Note: the PDK is modified. The flow below ran on IHP SG13G2 with a modified .lib file, in which the cells' delays, pin capacitances and power were randomly rescaled. The results are therefore not those of the original IHP SG13G2. The other PDK files (.lef, .gds, wire RC) are unchanged.

## config.mk

```make
export PLATFORM = ihp-sg13g2
export DESIGN_NAME = board_input_debounce
export DESIGN_NICKNAME = d
export VERILOG_FILES = /design/src/rtl/board_input_debounce.sv
export SDC_FILE = /design/constraint.sdc
export NUM_CORES = 1
export LEC_CHECK = 0
export BUFFER_PORTS_ARGS = -buffer_cell sg13g2_buf_1
export CAP_MARGIN = 20
export CORE_MARGIN = 22
export CORE_UTILIZATION = 45
export CTS_BUF_LIST = sg13g2_buf_8
export CTS_CLUSTER_DIAMETER = 40
export DETAILED_ROUTE_END_ITERATION = 12
export LIB_FILES = /design/modified/sg13g2_stdcell_typ_1p20V_25C.lib
export MAX_ROUTING_LAYER = Metal4
export SLEW_MARGIN = 10
export SYNTH_ARGS = -nofsm -noshare
export SYNTH_HDL_FRONTEND = slang
export SYNTH_SLANG_ARGS = --single-unit
```

## constraint.sdc

```tcl
create_clock -name clk -period 4.54 [get_ports clk]
set_clock_uncertainty 0.2 [all_clocks]
set_input_delay 0.681 -clock clk [delete_from_list [all_inputs] [get_ports clk]]
set_output_delay 0.681 -clock clk [all_outputs]
set_load 0.01 [all_outputs]
```

## src/rtl/board_input_debounce.sv

```systemverilog
// Per-bit 2-flop synchronizer and counting debouncer for board KEY/SW pins,
// with optional sticky edge capture and interrupt (macro BOARD_INPUT_IRQ_EN).
module board_input_debounce #(
  parameter int             W               = 22,
  parameter int             DEBOUNCE_CYCLES = 500000,
  parameter logic [W-1:0]   INIT_VAL        = {W{1'b0}}
) (
  input  logic         clk,
  input  logic         reset_n,
  input  logic [W-1:0] raw_in,
  output logic [W-1:0] clean_out,
  output logic [W-1:0] edge_flags,
  input  logic         clear_strobe,
  input  logic [W-1:0] clear_mask,
  input  logic [W-1:0] irq_mask,
  output logic         irq
);

  localparam int CW = (DEBOUNCE_CYCLES < 1) ? 1 : $clog2(DEBOUNCE_CYCLES + 1);
  // The toggle fires on the edge the count would reach DEBOUNCE_CYCLES,
  // so the register itself never holds more than DEBOUNCE_CYCLES-1.
  localparam logic [CW-1:0] CNT_LAST = CW'(DEBOUNCE_CYCLES - 1);

  logic [W-1:0] w_toggle;

  genvar gi;
  generate
    for (gi = 0; gi < W; gi++) begin : g_bit
      logic          r_meta;
      logic          r_sync;
      logic          r_clean;
      logic [CW-1:0] r_cnt;
      logic          w_differ;

      assign w_differ     = (r_sync != r_clean);
      assign w_toggle[gi] = w_differ && (r_cnt == CNT_LAST);
      assign clean_out[gi] = r_clean;

      always_ff @(posedge clk or negedge reset_n) begin
        if (!reset_n) begin
          r_meta  <= INIT_VAL[gi];
          r_sync  <= INIT_VAL[gi];
          r_clean <= INIT_VAL[gi];
          r_cnt   <= '0;
        end else begin
          r_meta <= raw_in[gi];
          r_sync <= r_meta;
          if (!w_differ) begin
            r_cnt <= '0;
          end else if (w_toggle[gi]) begin
            r_cnt   <= '0;
            r_clean <= ~r_clean;
          end else begin
            r_cnt <= r_cnt + 1'b1;
          end
        end
      end
    end
  endgenerate

`ifdef BOARD_INPUT_IRQ_EN
  logic [W-1:0] r_flags;
  logic [W-1:0] w_clear;

  assign w_clear = clear_strobe ? clear_mask : '0;

  // A toggle on the same edge as a clear keeps the flag set.
  always_ff @(posedge clk or negedge reset_n) begin
    if (!reset_n) begin
      r_flags <= '0;
    end else begin
      r_flags <= (r_flags & ~w_clear) | w_toggle;
    end
  end

  assign edge_flags = r_flags;
  assign irq        = |(r_flags & irq_mask);
`else
  logic w_unused_cfg;

  assign w_unused_cfg = ^{clear_strobe, clear_mask, irq_mask};
  assign edge_flags   = '0;
  assign irq          = 1'b0;
`endif

endmodule
```

## ihp-sg13g2_excerpts/config.mk

```make
# From ihp-sg13g2/config.mk (excerpt)
# A value set with ?= is a default, which the design's own settings replace.
export DONT_USE_CELLS += \
sg13g2_lgcp_1 \
sg13g2_sighold \
sg13g2_slgcp_1 \
sg13g2_dfrbp_2
export IO_PLACER_V ?= Metal2
export IO_PLACER_H ?= Metal3
export CORE_MARGIN ?= 17.5
export PLACE_DENSITY ?= 0.65
export MIN_ROUTING_LAYER    ?= Metal2
export MAX_ROUTING_LAYER    ?= Metal5
```

## ihp-sg13g2_excerpts/tech.lef

```lef
# From ihp-sg13g2/lef/sg13g2_tech.lef (excerpt)
LAYER Metal2
  TYPE ROUTING ;
  DIRECTION VERTICAL ;
  PITCH 0.48 ;
  WIDTH 0.20 ;
END Metal2
LAYER Metal3
  TYPE ROUTING ;
  DIRECTION HORIZONTAL ;
  PITCH 0.42 ;
  WIDTH 0.20 ;
END Metal3
LAYER Metal4
  TYPE ROUTING ;
  DIRECTION VERTICAL ;
  PITCH 0.48 ;
  WIDTH 0.20 ;
END Metal4
LAYER Metal5
  TYPE ROUTING ;
  DIRECTION HORIZONTAL ;
  PITCH 0.42 ;
  WIDTH 0.20 ;
END Metal5
# From ihp-sg13g2/lef/sg13g2_stdcell.lef (excerpt)
SITE CoreSite
  CLASS CORE ;
  SIZE 0.48 BY 3.78 ;
END CoreSite
```

## ihp-sg13g2_excerpts/setRC.tcl

```tcl
# From ihp-sg13g2/setRC.tcl (excerpt)
# kohm/um and pF/um, for estimates until the routed wires are extracted.
set_layer_rc -layer Metal2 -resistance 2.53519E-03 -capacitance 1.69121E-04
set_layer_rc -layer Metal3 -resistance 1.54329E-03 -capacitance 1.82832E-04
set_layer_rc -layer Metal4 -resistance 6.31424E-04 -capacitance 1.66454E-04
set_layer_rc -layer Metal5 -resistance 6.84051E-04 -capacitance 8.57431E-05
set_wire_rc -signal -resistance 2.07259E-03 -capacitance 1.73072E-04
set_wire_rc -clock -resistance 2.48603E-03 -capacitance 1.44812E-04
```

## ihp-sg13g2_excerpts/modified/cells.lib

```liberty
/* modified .lib: these are not the original PDK's values */
/* Excerpt of the modified library that the flow read. Cells: for some kinds of gate, the type with
   the most total area after synthesis of run 1. Some cells of the worst setup path after synthesis
   of run 1 are included. Delay tables are given for some arcs of that path, cut to the rows and
   columns near its slews and loads. Of an arc's conditions, only those that set its delay on the
   path are kept. The other tables are samples, cut to their first index points. Other cells,
   attributes and tables are omitted. */
/* /design/modified/sg13g2_stdcell_typ_1p20V_25C.lib (modified) */
library (sg13g2_stdcell_typ_1p20V_25C) {
  delay_model : table_lookup;
  capacitive_load_unit (1,pf);
  leakage_power_unit : "1pW";
  time_unit : "1ns";
  voltage_unit : "1V";
  nom_voltage : 1.2;
  power_lut_template (POWER_7x7ds1) {
    variable_1 : input_transition_time;
    variable_2 : total_output_net_capacitance;
  }
  lu_table_template (TIMING_DELAY_7x7ds1) {
    variable_1 : input_net_transition;
    variable_2 : total_output_net_capacitance;
  }
  power_lut_template (passive_POWER_7x1ds1) {
    variable_1 : input_transition_time;
  }
  cell (sg13g2_a21oi_1) {
    area : 9.072;
    cell_leakage_power : 83.5682;
    pin (Y) {
      direction : "output";
      function : "!((A1*A2)+B1)";
      timing () {
        related_pin : "A1";
        timing_sense : negative_unate;
        timing_type : combinational;
        cell_rise (TIMING_DELAY_7x7ds1) {
          index_1 ("0.0186, 0.0966, 0.174");
          index_2 ("0.001, 0.0234, 0.039");
          values ( \
            "0.0520703, 0.19836, 0.298297", \
            "0.0806391, 0.23439, 0.334797", \
            "0.0962776, 0.264682, 0.366367" \
          );
        }
      }
    }
    pin (A1) {
      direction : "input";
      capacitance : 0.00340573;
    }
    pin (A2) {
      direction : "input";
      capacitance : 0.00344592;
    }
    pin (B1) {
      direction : "input";
      capacitance : 0.00325247;
    }
  }
  cell (sg13g2_and2_2) {
    area : 10.8864;
    pin (X) {
      direction : "output";
      function : "(A*B)";
      timing () {
        related_pin : "B";
        timing_sense : positive_unate;
        timing_type : combinational;
        cell_rise (TIMING_DELAY_7x7ds1) {
          index_1 ("0.0186, 0.0966");
          index_2 ("0.001, 0.0468, 0.078");
          values ( \
            "0.126117, 0.239758, 0.304039", \
            "0.17518, 0.289851, 0.354211" \
          );
        }
      }
    }
    pin (A) {
      direction : "input";
      capacitance : 0.00274173;
    }
    pin (B) {
      direction : "input";
      capacitance : 0.00275748;
    }
  }
  cell (sg13g2_and4_1) {
    area : 14.5152;
    cell_leakage_power : 121.527;
    pin (X) {
      direction : "output";
      function : "(A*B*C*D)";
      timing () {
        related_pin : "A";
        timing_sense : positive_unate;
        timing_type : combinational;
        cell_rise (TIMING_DELAY_7x7ds1) {
          index_1 ("0.0186, 0.0966");
          index_2 ("0.001, 0.0234");
          values ( \
            "0.166123, 0.287109", \
            "0.210036, 0.332023" \
          );
        }
      }
      timing () {
        related_pin : "C";
        timing_sense : positive_unate;
        timing_type : combinational;
        cell_rise (TIMING_DELAY_7x7ds1) {
          index_1 ("0.0186, 0.0966, 0.174");
          index_2 ("0.001, 0.0234");
          values ( \
            "0.198088, 0.319582", \
            "0.239418, 0.361334", \
            "0.270919, 0.394511" \
          );
        }
      }
    }
    pin (A) {
      direction : "input";
      capacitance : 0.00255935;
    }
    pin (B) {
      direction : "input";
      capacitance : 0.00269545;
    }
    pin (C) {
      direction : "input";
      capacitance : 0.00269049;
    }
    pin (D) {
      direction : "input";
      capacitance : 0.00269908;
    }
  }
  cell (sg13g2_buf_1) {
    area : 7.2576;
    cell_leakage_power : 95.9758;
    pin (X) {
      direction : "output";
      function : "A";
    }
    pin (A) {
      direction : "input";
      capacitance : 0.00226339;
    }
  }
  cell (sg13g2_buf_4) {
    area : 14.5152;
    pin (X) {
      direction : "output";
      function : "A";
      timing () {
        related_pin : "A";
        timing_sense : positive_unate;
        timing_type : combinational;
        cell_rise (TIMING_DELAY_7x7ds1) {
          index_1 ("0.0186, 0.0966");
          index_2 ("0.001, 0.0936");
          values ( \
            "0.0928301, 0.191878", \
            "0.147456, 0.248054" \
          );
        }
      }
    }
    pin (A) {
      direction : "input";
      capacitance : 0.00370215;
    }
  }
  cell (sg13g2_dfrbpq_1) {
    area : 48.9888;
    cell_leakage_power : 321.625;
    pin (Q) {
      direction : "output";
      function : "IQ";
      timing () {
        related_pin : "CLK";
        timing_sense : non_unate;
        timing_type : rising_edge;
        cell_rise (TIMING_DELAY_7x7ds1) {
          index_1 ("0.0186, 0.0966");
          index_2 ("0.001, 0.0234");
          values ( \
            "0.137555, 0.194969", \
            "0.170617, 0.228538" \
          );
        }
      }
    }
    pin (CLK) {
      direction : "input";
      capacitance : 0.00384986;
      internal_power () {
        rise_power (passive_POWER_7x1ds1) {
          index_1 ("0.0186, 0.0966, 0.174");
          values ( \
            "0.00673855, 0.0065029, 0.00651901" \
          );
        }
      }
    }
    pin (D) {
      direction : "input";
      capacitance : 0.00197327;
    }
    pin (RESET_B) {
      direction : "input";
      capacitance : 0.00707046;
    }
    ff (IQ,IQN) {
      clear : "RESET_B'";
      clocked_on : "CLK";
      next_state : "D";
    }
  }
  cell (sg13g2_inv_1) {
    area : 5.4432;
    cell_leakage_power : 30.8716;
    pin (Y) {
      direction : "output";
      function : "!(A)";
      timing () {
        related_pin : "A";
        timing_sense : negative_unate;
        timing_type : combinational;
        cell_rise (TIMING_DELAY_7x7ds1) {
          index_1 ("0.0186, 0.0966, 0.174");
          index_2 ("0.001, 0.0234, 0.039");
          values ( \
            "0.0220042, 0.0908397, 0.137107", \
            "0.0426217, 0.136296, 0.184406", \
            "0.0529215, 0.172302, 0.226024" \
          );
        }
      }
    }
    pin (A) {
      direction : "input";
      capacitance : 0.00352696;
    }
  }
  cell (sg13g2_mux2_1) {
    area : 18.144;
    cell_leakage_power : 199.535;
    pin (X) {
      direction : "output";
      function : "(!S*A0)+(S*A1)";
      timing () {
        related_pin : "S";
        timing_sense : negative_unate;
        timing_type : combinational;
        when : "(A0 * !A1)";
        cell_fall (TIMING_DELAY_7x7ds1) {
          index_1 ("0.0186, 0.0966");
          index_2 ("0.001, 0.0234, 0.039");
          values ( \
            "0.217613, 0.321354, 0.378073", \
            "0.270027, 0.373655, 0.430566" \
          );
        }
      }
    }
    pin (A0) {
      direction : "input";
      capacitance : 0.0035591;
    }
    pin (A1) {
      direction : "input";
      capacitance : 0.0036923;
    }
    pin (S) {
      direction : "input";
      capacitance : 0.0064644;
    }
  }
  cell (sg13g2_nand4_1) {
    area : 10.8864;
    cell_leakage_power : 62.2688;
    pin (Y) {
      direction : "output";
      function : "!(A*B*C*D)";
      timing () {
        related_pin : "A";
        timing_sense : negative_unate;
        timing_type : combinational;
        cell_rise (TIMING_DELAY_7x7ds1) {
          index_1 ("0.0186, 0.0966, 0.174");
          index_2 ("0.001, 0.0234");
          values ( \
            "0.0264368, 0.0880298", \
            "0.0509495, 0.129978", \
            "0.0631195, 0.163429" \
          );
        }
      }
    }
    pin (A) {
      direction : "input";
      capacitance : 0.00373234;
    }
    pin (B) {
      direction : "input";
      capacitance : 0.00391344;
    }
    pin (C) {
      direction : "input";
      capacitance : 0.00393779;
    }
    pin (D) {
      direction : "input";
      capacitance : 0.00389914;
    }
  }
  cell (sg13g2_nor2_1) {
    area : 7.2576;
    cell_leakage_power : 38.1448;
    pin (Y) {
      direction : "output";
      function : "!(A+B)";
      timing () {
        related_pin : "A";
        timing_sense : negative_unate;
        timing_type : combinational;
        cell_rise (TIMING_DELAY_7x7ds1) {
          index_1 ("0.0186, 0.0966");
          index_2 ("0.001, 0.0234, 0.039");
          values ( \
            "0.04027, 0.166, 0.252188", \
            "0.0629862, 0.195878, 0.282356" \
          );
        }
      }
      internal_power () {
        related_pin : "B";
        rise_power (POWER_7x7ds1) {
          index_1 ("0.0186, 0.0966, 0.174");
          index_2 ("0.001, 0.0234, 0.039");
          values ( \
            "0.0013741, 0.00163111, 0.00163265", \
            "0.00132278, 0.0014753, 0.00149715", \
            "0.00141757, 0.00146169, 0.0014734" \
          );
        }
      }
    }
    pin (A) {
      direction : "input";
      capacitance : 0.00410492;
    }
    pin (B) {
      direction : "input";
      capacitance : 0.00394073;
    }
  }
  cell (sg13g2_o21ai_1) {
    area : 9.072;
    cell_leakage_power : 97.5128;
    pin (Y) {
      direction : "output";
      function : "!((A1+A2)*B1)";
      timing () {
        related_pin : "A1";
        timing_sense : negative_unate;
        timing_type : combinational;
        cell_rise (TIMING_DELAY_7x7ds1) {
          index_1 ("0.0186, 0.0966");
          index_2 ("0.001, 0.0234");
          values ( \
            "0.102267, 0.342149", \
            "0.145883, 0.391729" \
          );
        }
      }
    }
    pin (A1) {
      direction : "input";
      capacitance : 0.00418072;
    }
    pin (A2) {
      direction : "input";
      capacitance : 0.00414234;
    }
    pin (B1) {
      direction : "input";
      capacitance : 0.00397994;
    }
  }
  cell (sg13g2_or3_1) {
    area : 12.7008;
    cell_leakage_power : 60.9615;
    pin (X) {
      direction : "output";
      function : "(A+B+C)";
      timing () {
        related_pin : "A";
        timing_sense : positive_unate;
        timing_type : combinational;
        cell_rise (TIMING_DELAY_7x7ds1) {
          index_1 ("0.0186, 0.0966");
          index_2 ("0.001, 0.0234, 0.039");
          values ( \
            "0.0574552, 0.117655, 0.156557", \
            "0.0938434, 0.154395, 0.193261" \
          );
        }
      }
    }
    pin (A) {
      direction : "input";
      capacitance : 0.00246452;
    }
    pin (B) {
      direction : "input";
      capacitance : 0.00240125;
    }
    pin (C) {
      direction : "input";
      capacitance : 0.00228293;
    }
  }
  cell (sg13g2_tielo) {
    area : 7.2576;
    cell_leakage_power : 30.081;
    pin (L_LO) {
      direction : "output";
      function : "0";
    }
  }
  cell (sg13g2_xnor2_1) {
    area : 14.5152;
    cell_leakage_power : 140.232;
    pin (Y) {
      direction : "output";
      function : "!(A^B)";
      timing () {
        related_pin : "A";
        timing_sense : non_unate;
        timing_type : combinational;
        cell_rise (TIMING_DELAY_7x7ds1) {
          index_1 ("0.0186, 0.0966");
          index_2 ("0.001, 0.0234");
          values ( \
            "0.0881217, 0.301992", \
            "0.132739, 0.354104" \
          );
        }
      }
      internal_power () {
        related_pin : "B";
        rise_power (POWER_7x7ds1) {
          index_1 ("0.0186, 0.0966, 0.174");
          index_2 ("0.001, 0.0234");
          values ( \
            "0.00747738, 0.0074463", \
            "0.00716042, 0.00730861", \
            "0.00716567, 0.00732172" \
          );
        }
      }
    }
    pin (A) {
      direction : "input";
      capacitance : 0.00511583;
    }
    pin (B) {
      direction : "input";
      capacitance : 0.00463036;
    }
  }
}
```

# results with the modified .lib
* The excerpt's cells in the synthesized netlist of run 1
Instances and area:
- dfrbpq_1 | count 484, area 23710.6 sq um
- xnor2_1 | count 217, area 3149.8 sq um
- nor2_1 | count 357, area 2591.0 sq um
- buf_1 | count 347, area 2518.4 sq um
- nand4_1 | count 112, area 1219.3 sq um
- o21ai_1 | count 87, area 789.3 sq um
- or3_1 | count 61, area 774.7 sq um
- a21oi_1 | count 69, area 626.0 sq um
- and4_1 | count 37, area 537.1 sq um
- inv_1 | count 98, area 533.4 sq um
- mux2_1 | count 24, area 435.5 sq um
- buf_4 | count 23, area 333.8 sq um
- and2_2 | count 1, area 10.9 sq um
- tielo | count 1, area 7.3 sq um
- other types (20) | count 837, area 8799.8 sq um
- total | count 2755, area 46036.8 sq um

* Slew, load and delay along the worst setup path after synthesis of run 1
Ideal clock, no wire load.
Start of the path: path type register to register, clock arrival at the launching flip-flop 0.0000 ns
Arc by arc:
- dfrbpq_1 | arc CLK to Q, transitions rise to rise, input slew 0.0000 ns, fanout 1, load 0.0039 pF, arc delay 0.1370 ns
- buf_4 | arc A to X, transitions rise to rise, input slew 0.0248 ns, fanout 4, load 0.0161 pF, arc delay 0.1134 ns
- and4_1 | arc C to X, transitions rise to rise, input slew 0.0442 ns, fanout 1, load 0.0087 pF, arc delay 0.2535 ns
- buf_8 | arc A to X, transitions rise to rise, input slew 0.0888 ns, fanout 5, load 0.0196 pF, arc delay 0.1274 ns
- and2_2 | arc B to X, transitions rise to rise, input slew 0.0348 ns, fanout 2, load 0.0072 pF, arc delay 0.1517 ns
- and4_1 | arc A to X, transitions rise to rise, input slew 0.0536 ns, fanout 1, load 0.0039 pF, arc delay 0.2013 ns
- buf_4 | arc A to X, transitions rise to rise, input slew 0.0630 ns, fanout 8, load 0.0318 pF, arc delay 0.1572 ns
- mux2_1 | arc S to X, transitions rise to fall, input slew 0.0652 ns, fanout 1, load 0.0020 pF, arc delay 0.2535 ns
At the end point: arrival time 1.3950 ns, required time 4.2264 ns, slack 2.8314 ns

# results with the modified .lib
==> results of run 1 <==
[path summary, 6_finish.rpt]
path	depth (start not counted)	slack, ns	end
min reg2reg	0	-0.007	g_bit[17].r_sync
min	0	-0.007	g_bit[17].r_sync
max reg2reg	4	2.42	g_bit[8].r_clean
min in group asynchronous	2	0.67	g_bit[3].r_cnt[13]
max	5	2.34	g_bit[7].r_cnt[10]
max in group clk	4	2.42	g_bit[8].r_clean
[worst register-to-register path: stages (launching register included)]
cell and delay, ns:
dfrbpq_1 0.22, and4_1 0.32, nand2_1 0.13, nor4_1 0.68, mux2_1 0.46
[per-stage QoR]
step | setup slack (ns) | hold WS [ns] | util, % | std cells
global route | 2.18 | 0.0121 | 47.4 | 2699
CTS | 2.26 | 0.00536 | 47.4 | 2698
global placement | 1.66 | -0.0364 | 42.7 | 2454
floorplan | 2.83 | -0.0374 | - | 2777
finish | 2.34 | -0.00726 | 47.4 | 2699
detailed placement | 1.69 | -0.0369 | 42.7 | 2454
[synthesized netlist by cell type (all sizes together)]
cell    count
a21o       13
a21oi      69
a221oi     21
and2       17
and3       12
and4       37
buf       509
dfrbpq    484
inv        98
mux2       24
nand2      99
nand2b     33
nand3     122
nand3b     10
nand4     112
nor2      357
nor2b      22
nor3       81
nor4      115
o21ai      87
or2         8
or3        61
or4        37
tielo       1
xnor2     217
xor2      109
[cells by family (layout without fill, tap and decap cells)]
family / after synthesis / count (layout) / synth area share [%]
flip-flops: 484 / 484 / 51.5
AO/OA/AOI/OAI: 190 / 190 / 4.09
AND/OR/NAND/NOR: 1123 / 1123 / 22.9
other: 1 / 23 / 0.0158
XOR/XNOR: 326 / 326 / 10.3
multiplexers: 24 / 24 / 0.946
buffers and inverters: 607 / 529 / 10.3
[layout by cell type (no fill, tap or decap), types with 41 or more instances in the layout]
master and count:
a21oi_1 69, buf_1 179, buf_8 150, dfrbpq_1 484
dlygate4sd3_1 43, inv_1 111, inv_4 41, nand2_1 98
nand3_1 122, nand4_1 112, nor2_1 357, nor3_1 80
nor4_1 111, o21ai_1 87, or3_1 61, xnor2_1 217
xor2_1 109
[state kept, by name (all words and copies together) (netlist names)]
register and count:
g_bit.r_cnt 418, g_bit.r_clean 22, g_bit.r_meta 22, g_bit.r_sync 22
[layer usage]
metal | share of wire [%] | global-route usage (%) | vias to the layer above
Metal1 | - | - | 9158
Metal2 | 56 | 15.4 | 7709
Metal3 | 43 | 9.50 | 209
Metal4 | 1.6 | 0.0449 | 0
Metal5 | 0 | - | -
[area by class of cell]
type	instances	area, um^2
sequential	484	23700
clock buffer	148	3490
fill	5740	53400
tie	23	167
timing repair buffer	229	2090
inverter	98	533
clock inverter	54	517
multi-input combinational	1663	17600
[power by group through the flow]
stage | sequential, uW | clock [uW] | combinational, uW
floorplan | 3600 | 0 | 143
global placement | 3630 | 0 | 181
detailed placement | 3630 | 0 | 186
CTS | 3590 | 3890 | 208
global route | 3590 | 4070 | 230
finish | 3590 | 3820 | 204
[timing repair]
action	in CTS	in global routing
resized for setup	0	0
hold buffers	42	1
endpoints found under the setup margin	0	0
endpoints found under the hold margin	42	1
==> key figures, run 1 <==
Detailed routing
  – Pre-Repair DR Iteration Count: 5
  – Final WL: 61.0 mm
  – Routed WL per cell: 22.6 um
  – WL Metal2: 33.9 mm
  – DRC violations left: 0
  – Avg Vias per Cell: 6.33
  – Metal3 WL: 26.1 mm
  – Routed vias: 17076
  – DR WL Metal4: 989 um
  – Initial DRC count: 773
  – Final ANT Viol Nets: 0

Global routing
  – Largest net degree at the start of global routing: 17
  – Global Route Usage Sum: 8.40%
  – Vias in the first global route: 17486
  – Gr ovfl total: 0
  – Initial antenna violation count: 0
  – First-pass GRT wire length: 103 mm

Floorplanning
  – Overall die height: 364 um
  – Die X: 364 um
  – # rows: 84
  – Core area: 102000 um^2
  – Number of well taps: 0
  – DIE AREA: 132000 um^2
  – Starting Density: 45.4%
  – I/O pins: 114

Synth
  – Share of the synthesized area in the top cell type: 51.5%
  – Yosys Warn Count: 1
  – Mean cell area of the mapped netlist: 16.7 um^2
  – Synth area leaders: dfrbpq_1 (52%), xnor2_1 (6.8%), nor2_1 (5.6%)
  – Synth Cell Area: 46000 um^2
  – Synth Register Bits: 484
  – Synth area leader: dfrbpq_1
  – Cell variety after synth: 34
  – Cell count after synthesis: 2755
  – Seq/Total Area, Yosys: 51.5%

Power
  – Internal power: 5820 uW
  – Combinational share of power: 2.7%
  – Leakage: 1.96 uW
  – P per Cell Area: 158 nW/um^2
  – Sw Ratio: 23.5%
  – Seq pwr share: 47.1%
  – PnR Total Power: 7620 uW
  – Clock share of power: 50.2%
  – Peak VDD IR: 0.00247 V
  – Total net switching power: 1790 uW

STA
  – Final worst-path cycle share: 48.4%
  – Final setup fails: 0
  – Setup TNS: 0 ns
  – Max Slew Vio Count: 0
  – Period minus WS final: 2.20 ns
  – Final number of hold-violating endpoints: 1
  – RSZ-0062 raised after global routing: no
  – Worst slew pin tran: 0.839 ns
  – Max frequency: 455 MHz
  – Slew Limit Headroom: 66.5%
  – WHS: -0.00726 ns
  – Max-fanout violation count: 1

Worst setup path
  – Worst endpoint required time: 4.66 ns
  – CP Launch Type: input pin
  – Crit path buf inv count: 5
  – CP Capture Type: asynchronous set/reset pin
  – Arrival @ worst endpoint: 2.32 ns
  – Delay-heaviest family, CP: buffers and inverters
  – RR Startpoint: g_bit[8].r_cnt[0]
  – Critical path's slowest cell: buf_1
  – Worst setup path startpoint: reset_n
  – CP max stage delay: 0.42 ns
  – Most used cell, CP: buf_1
  – Critical path type: input pin to asynchronous set/reset pin
  – Critical Path, Cell by Cell: buf_1 -> buf_8 -> buf_1 -> buf_1 -> buf_1
  – CP max FO: 8

Placement
  – IO buf count: 45
  – Placed Area: 43400 um^2
  – RePlAce Congestion: 0.605
  – HPWL Detailed: 43.0 mm

Layout
  – Nets: 2683
  – Finished Cell Area: 48100 um^2
  – Ant diodes: 0
  – Synth-to-layout area growth: 4.48%
  – Ratio of cells with drive above 1 in the final layout: 7.56%

Flow run
  – Max-cap check violation count: 0

Clock tree
  – TritonCTS buffer count: 115
  – CTS Sinks: 484
  – H-tree Lvls: 4
  – Post-CTS setup repair buffer count: 0
  – CTS Buffer Depth: 3
  – CTS tree: done
  – Clock Latency Late Sink: 0.54 ns
  – CTS Root Cell: buf_8
  – Worst-path clk slew: 0.05 ns

Run status
  – Status: complete, but fails checks
  – Failing checks: negative hold slack, max-fanout violations

Worst hold path
  – Tightest Hold Check Type: flip-flop to flip-flop
  – Hold Crit Start: g_bit[17].r_meta
Note: power is estimated with default switching activity, not from simulation.
==> run 2: changes to the inputs <==
- clock period: 4.54 -> 2.3 ns (I/O delays scaled with it)
# results with the modified .lib
==> run 2 against run 1 <==
Net effect: the run ends with max-fanout violations unresolved; final area grew 0.80%; combinational power is 110% higher; flip-flop and latch count unchanged; first-iteration DRC count decreased by 11%; via count is 0.11% lower; largest power group unchanged; die area is the same; power rose by 97%; cell count increased by 0.89%; utilization grew 0.38 points; routed wire length increased by 0.30%.
==> key figures, run 2 (synthesis gave the netlist of run 1 again) <==
Run status
  – Status: complete, but fails checks
  – Failing checks: max-fanout violations

Placement
  – IO buf count: 45 (unchanged)
  – RePlAce Congestion: 0.604 (-0.12%)
  – HPWL Detailed: 43.4 mm (+0.93%)

Worst setup path
  – Delay-heaviest family, CP: compound AO/OA/AOI/OAI gates
  – CP Launch Type: flip-flop
  – Worst setup path endpoint: g_bit[2].r_cnt[18]
  – CP max stage delay: 0.56 ns (+0.14 ns)
  – RR Startpoint: g_bit[2].r_cnt[1]
  – Critical path type: flip-flop to flip-flop
  – Levels on crit path: 4 (-1)
  – Arrival @ worst endpoint: 1.99 ns (-0.33 ns)
  – Critical path's slowest cell: o21ai_1
  – Critical Path, Cell by Cell: and4_1 -> nand4_1 -> o21ai_1 -> a21oi_1
  – CP Capture Type: flip-flop
  – R2R Setup Slk: 0.51 ns (-1.91 ns)
  – Worst endpoint required time: 2.50 ns (-2.16 ns)
  – Crit path buf inv count: 0 (-5)
  – CP max FO: 7 (-1)
  – Worst reg2reg path depth: 4 (unchanged)
  – Worst setup path startpoint: g_bit[2].r_cnt[1]
  – RR Endpoint: g_bit[2].r_cnt[18]

Global routing
  – Vias in the first global route: 17427 (-0.34%)
  – Global Route Usage Sum: 8.38% (-0.023 points)
  – Initial antenna violation count: 0 (unchanged)
  – First-pass GRT wire length: 103 mm (-0.46%)
  – GR Util Metal3: 9.47% (-0.028 points)
  – GR Util Metal2: 15.4% (about the same)
  – Largest net degree at the start of global routing: 17 (unchanged)
  – Busiest metal layer after global routing: Metal2
  – Gr ovfl total: 0 (unchanged)
  – Routing usage on Metal4: 0% (-0.045 points)

Floorplanning
  – Die X: 364 um (unchanged)
  – # rows: 84 (unchanged)
  – DIE AREA: 132000 um^2 (unchanged)
  – Core area: 102000 um^2 (unchanged)
  – I/O pins: 114 (unchanged)
  – Number of well taps: 0 (unchanged)
  – Starting Density: 45.4% (unchanged)
  – Overall die height: 364 um (unchanged)

Worst hold path
  – Tightest Hold Check Type: flip-flop to flip-flop

Layout
  – Ant diodes: 0 (unchanged)
  – Most frequent cells in the layout: dfrbpq_1 (484), nor2_1 (357), xnor2_1 (217)
  – Ratio of cells with drive above 1 in the final layout: 9.00% (+1.4 points)
  – Synth-to-layout area growth: 5.31%
  – Nets: 2705 (+0.82%)
  – # fillers: 5679 (-1.1%)
  – Most common cell after layout, fill and taps aside: dfrbpq_1
  – Max reg flops: 418 (unchanged)
  – Reg with most FFs: g_bit.r_cnt

Clock tree
  – Worst-path clk slew: 0.04 ns (about the same)
  – Post-CTS setup repair buffer count: 0 (unchanged)
  – CTS Root Cell: buf_8
  – CTS Sinks: 484 (unchanged)
  – Clock Latency Late Sink: 0.55 ns (about the same)
  – H-tree Lvls: 4 (unchanged)
  – CTS Buffer Depth: 3 (unchanged)
  – TritonCTS buffer count: 114 (-0.87%)
  – CTS tree: done

Detailed routing
  – Initial DRC count: 685 (-11%)
  – DRC violations left: 0 (unchanged)
  – Routed WL per cell: 22.5 um (-0.58%)
  – Avg Vias per Cell: 6.26 (-0.99%)
  – Final WL: 61.2 mm (+0.30%)
  – Final ANT Viol Nets: 0 (unchanged)
  – Pre-Repair DR Iteration Count: 4 (-1)
  – Routed vias: 17057 (-0.11%)

Power
  – Peak VDD IR: 0.00793 V (+220%)
  – Leakage: 1.96 uW (about the same)
  – P per Cell Area: 310 nW/um^2 (+96%)

STA
  – Period minus WS final: 1.79 ns
  – Slew Limit Headroom: 75.2% (+8.7 points)
  – RSZ-0062 raised after global routing: no
  – WHS: 0.104 ns (+0.112 ns)
  – Max frequency: 558 MHz
  – Final number of hold-violating endpoints: 0 (-1)
  – Final worst-path cycle share: 78.0%
  – Setup TNS: 0 ns (unchanged)
  – Max Slew Vio Count: 0 (unchanged)
  – Worst slew pin tran: 0.621 ns (-0.218 ns)
  – Final setup fails: 0 (unchanged)
  – Max-fanout violation count: 1 (unchanged)

Flow run
  – Max-cap check violation count: 0 (unchanged)
==> run 2: worst min path at each step <==
stage	start	slack (ns)	to	cells past startpoint
floorplan	g_bit[0].r_meta	-0.04	g_bit[0].r_sync	0
global placement	g_bit[19].r_meta	-0.04	g_bit[19].r_sync	0
detailed placement	g_bit[0].r_meta	-0.04	g_bit[0].r_sync	0
CTS	g_bit[2].r_cnt[0]	0.10	g_bit[2].r_cnt[0]	1
global route	raw_in[9]	0.05	g_bit[9].r_meta	2
finish	g_bit[8].r_cnt[0]	0.10	g_bit[8].r_cnt[0]	1
==> run 2: metal layers <==
metal	part of all wire (%)	routed length, um
Metal5	0	0
Metal4	0.80	487
Metal3	43	26300
Metal2	56	34400
==> run 2: layout make-up <==
cell class              instances  area [um^2]  share of cell area (%)
clock buffers                 146         3440                    7.10
clock inverters                57          539                    1.11
inverters                      98          533                    1.10
multi-input cells            1663        17600                    36.3
flip-flops and latches        484        23700                    48.9
tie cells                      23          167                   0.344
repair buffers                252         2500                    5.16
==> run 2: worst register-to-register path, delay by kind of cell (launching register included) <==
family           cells  stage delay [ns]
AND/OR/NAND/NOR      2             0.56
AO/OA/AOI/OAI        2             0.69
flip-flops           1             0.21
==> run 2: what timing repair did <==
action | CTS | global route
hold buffers | 44 | 0
resized for setup | 0 | 0
endpoints found under the hold margin | 44 | 0
==> run 2: where the power goes <==
part	total, uW	switching [uW]	internal, uW
sequential	7080	93.0	6990
combinational	430	283	146
clock	7510	3180	4330
total	15000	3560	11500
==> run 2: per-stage QoR <==
step                      cells  util, %  cell area, um^2  setup WS, ns  power [uW]
after global routing       2723     47.8            48500         0.391       15600
after CTS                  2723     47.8            48500         0.485       15200
final                      2723     47.8            48500         0.507       15000
after detailed placement   2476     43.1            43800         0.335        7570
after floorplan            2777        -            46200         0.591        7390
after global placement     2476     43.1            43800         0.358        7550
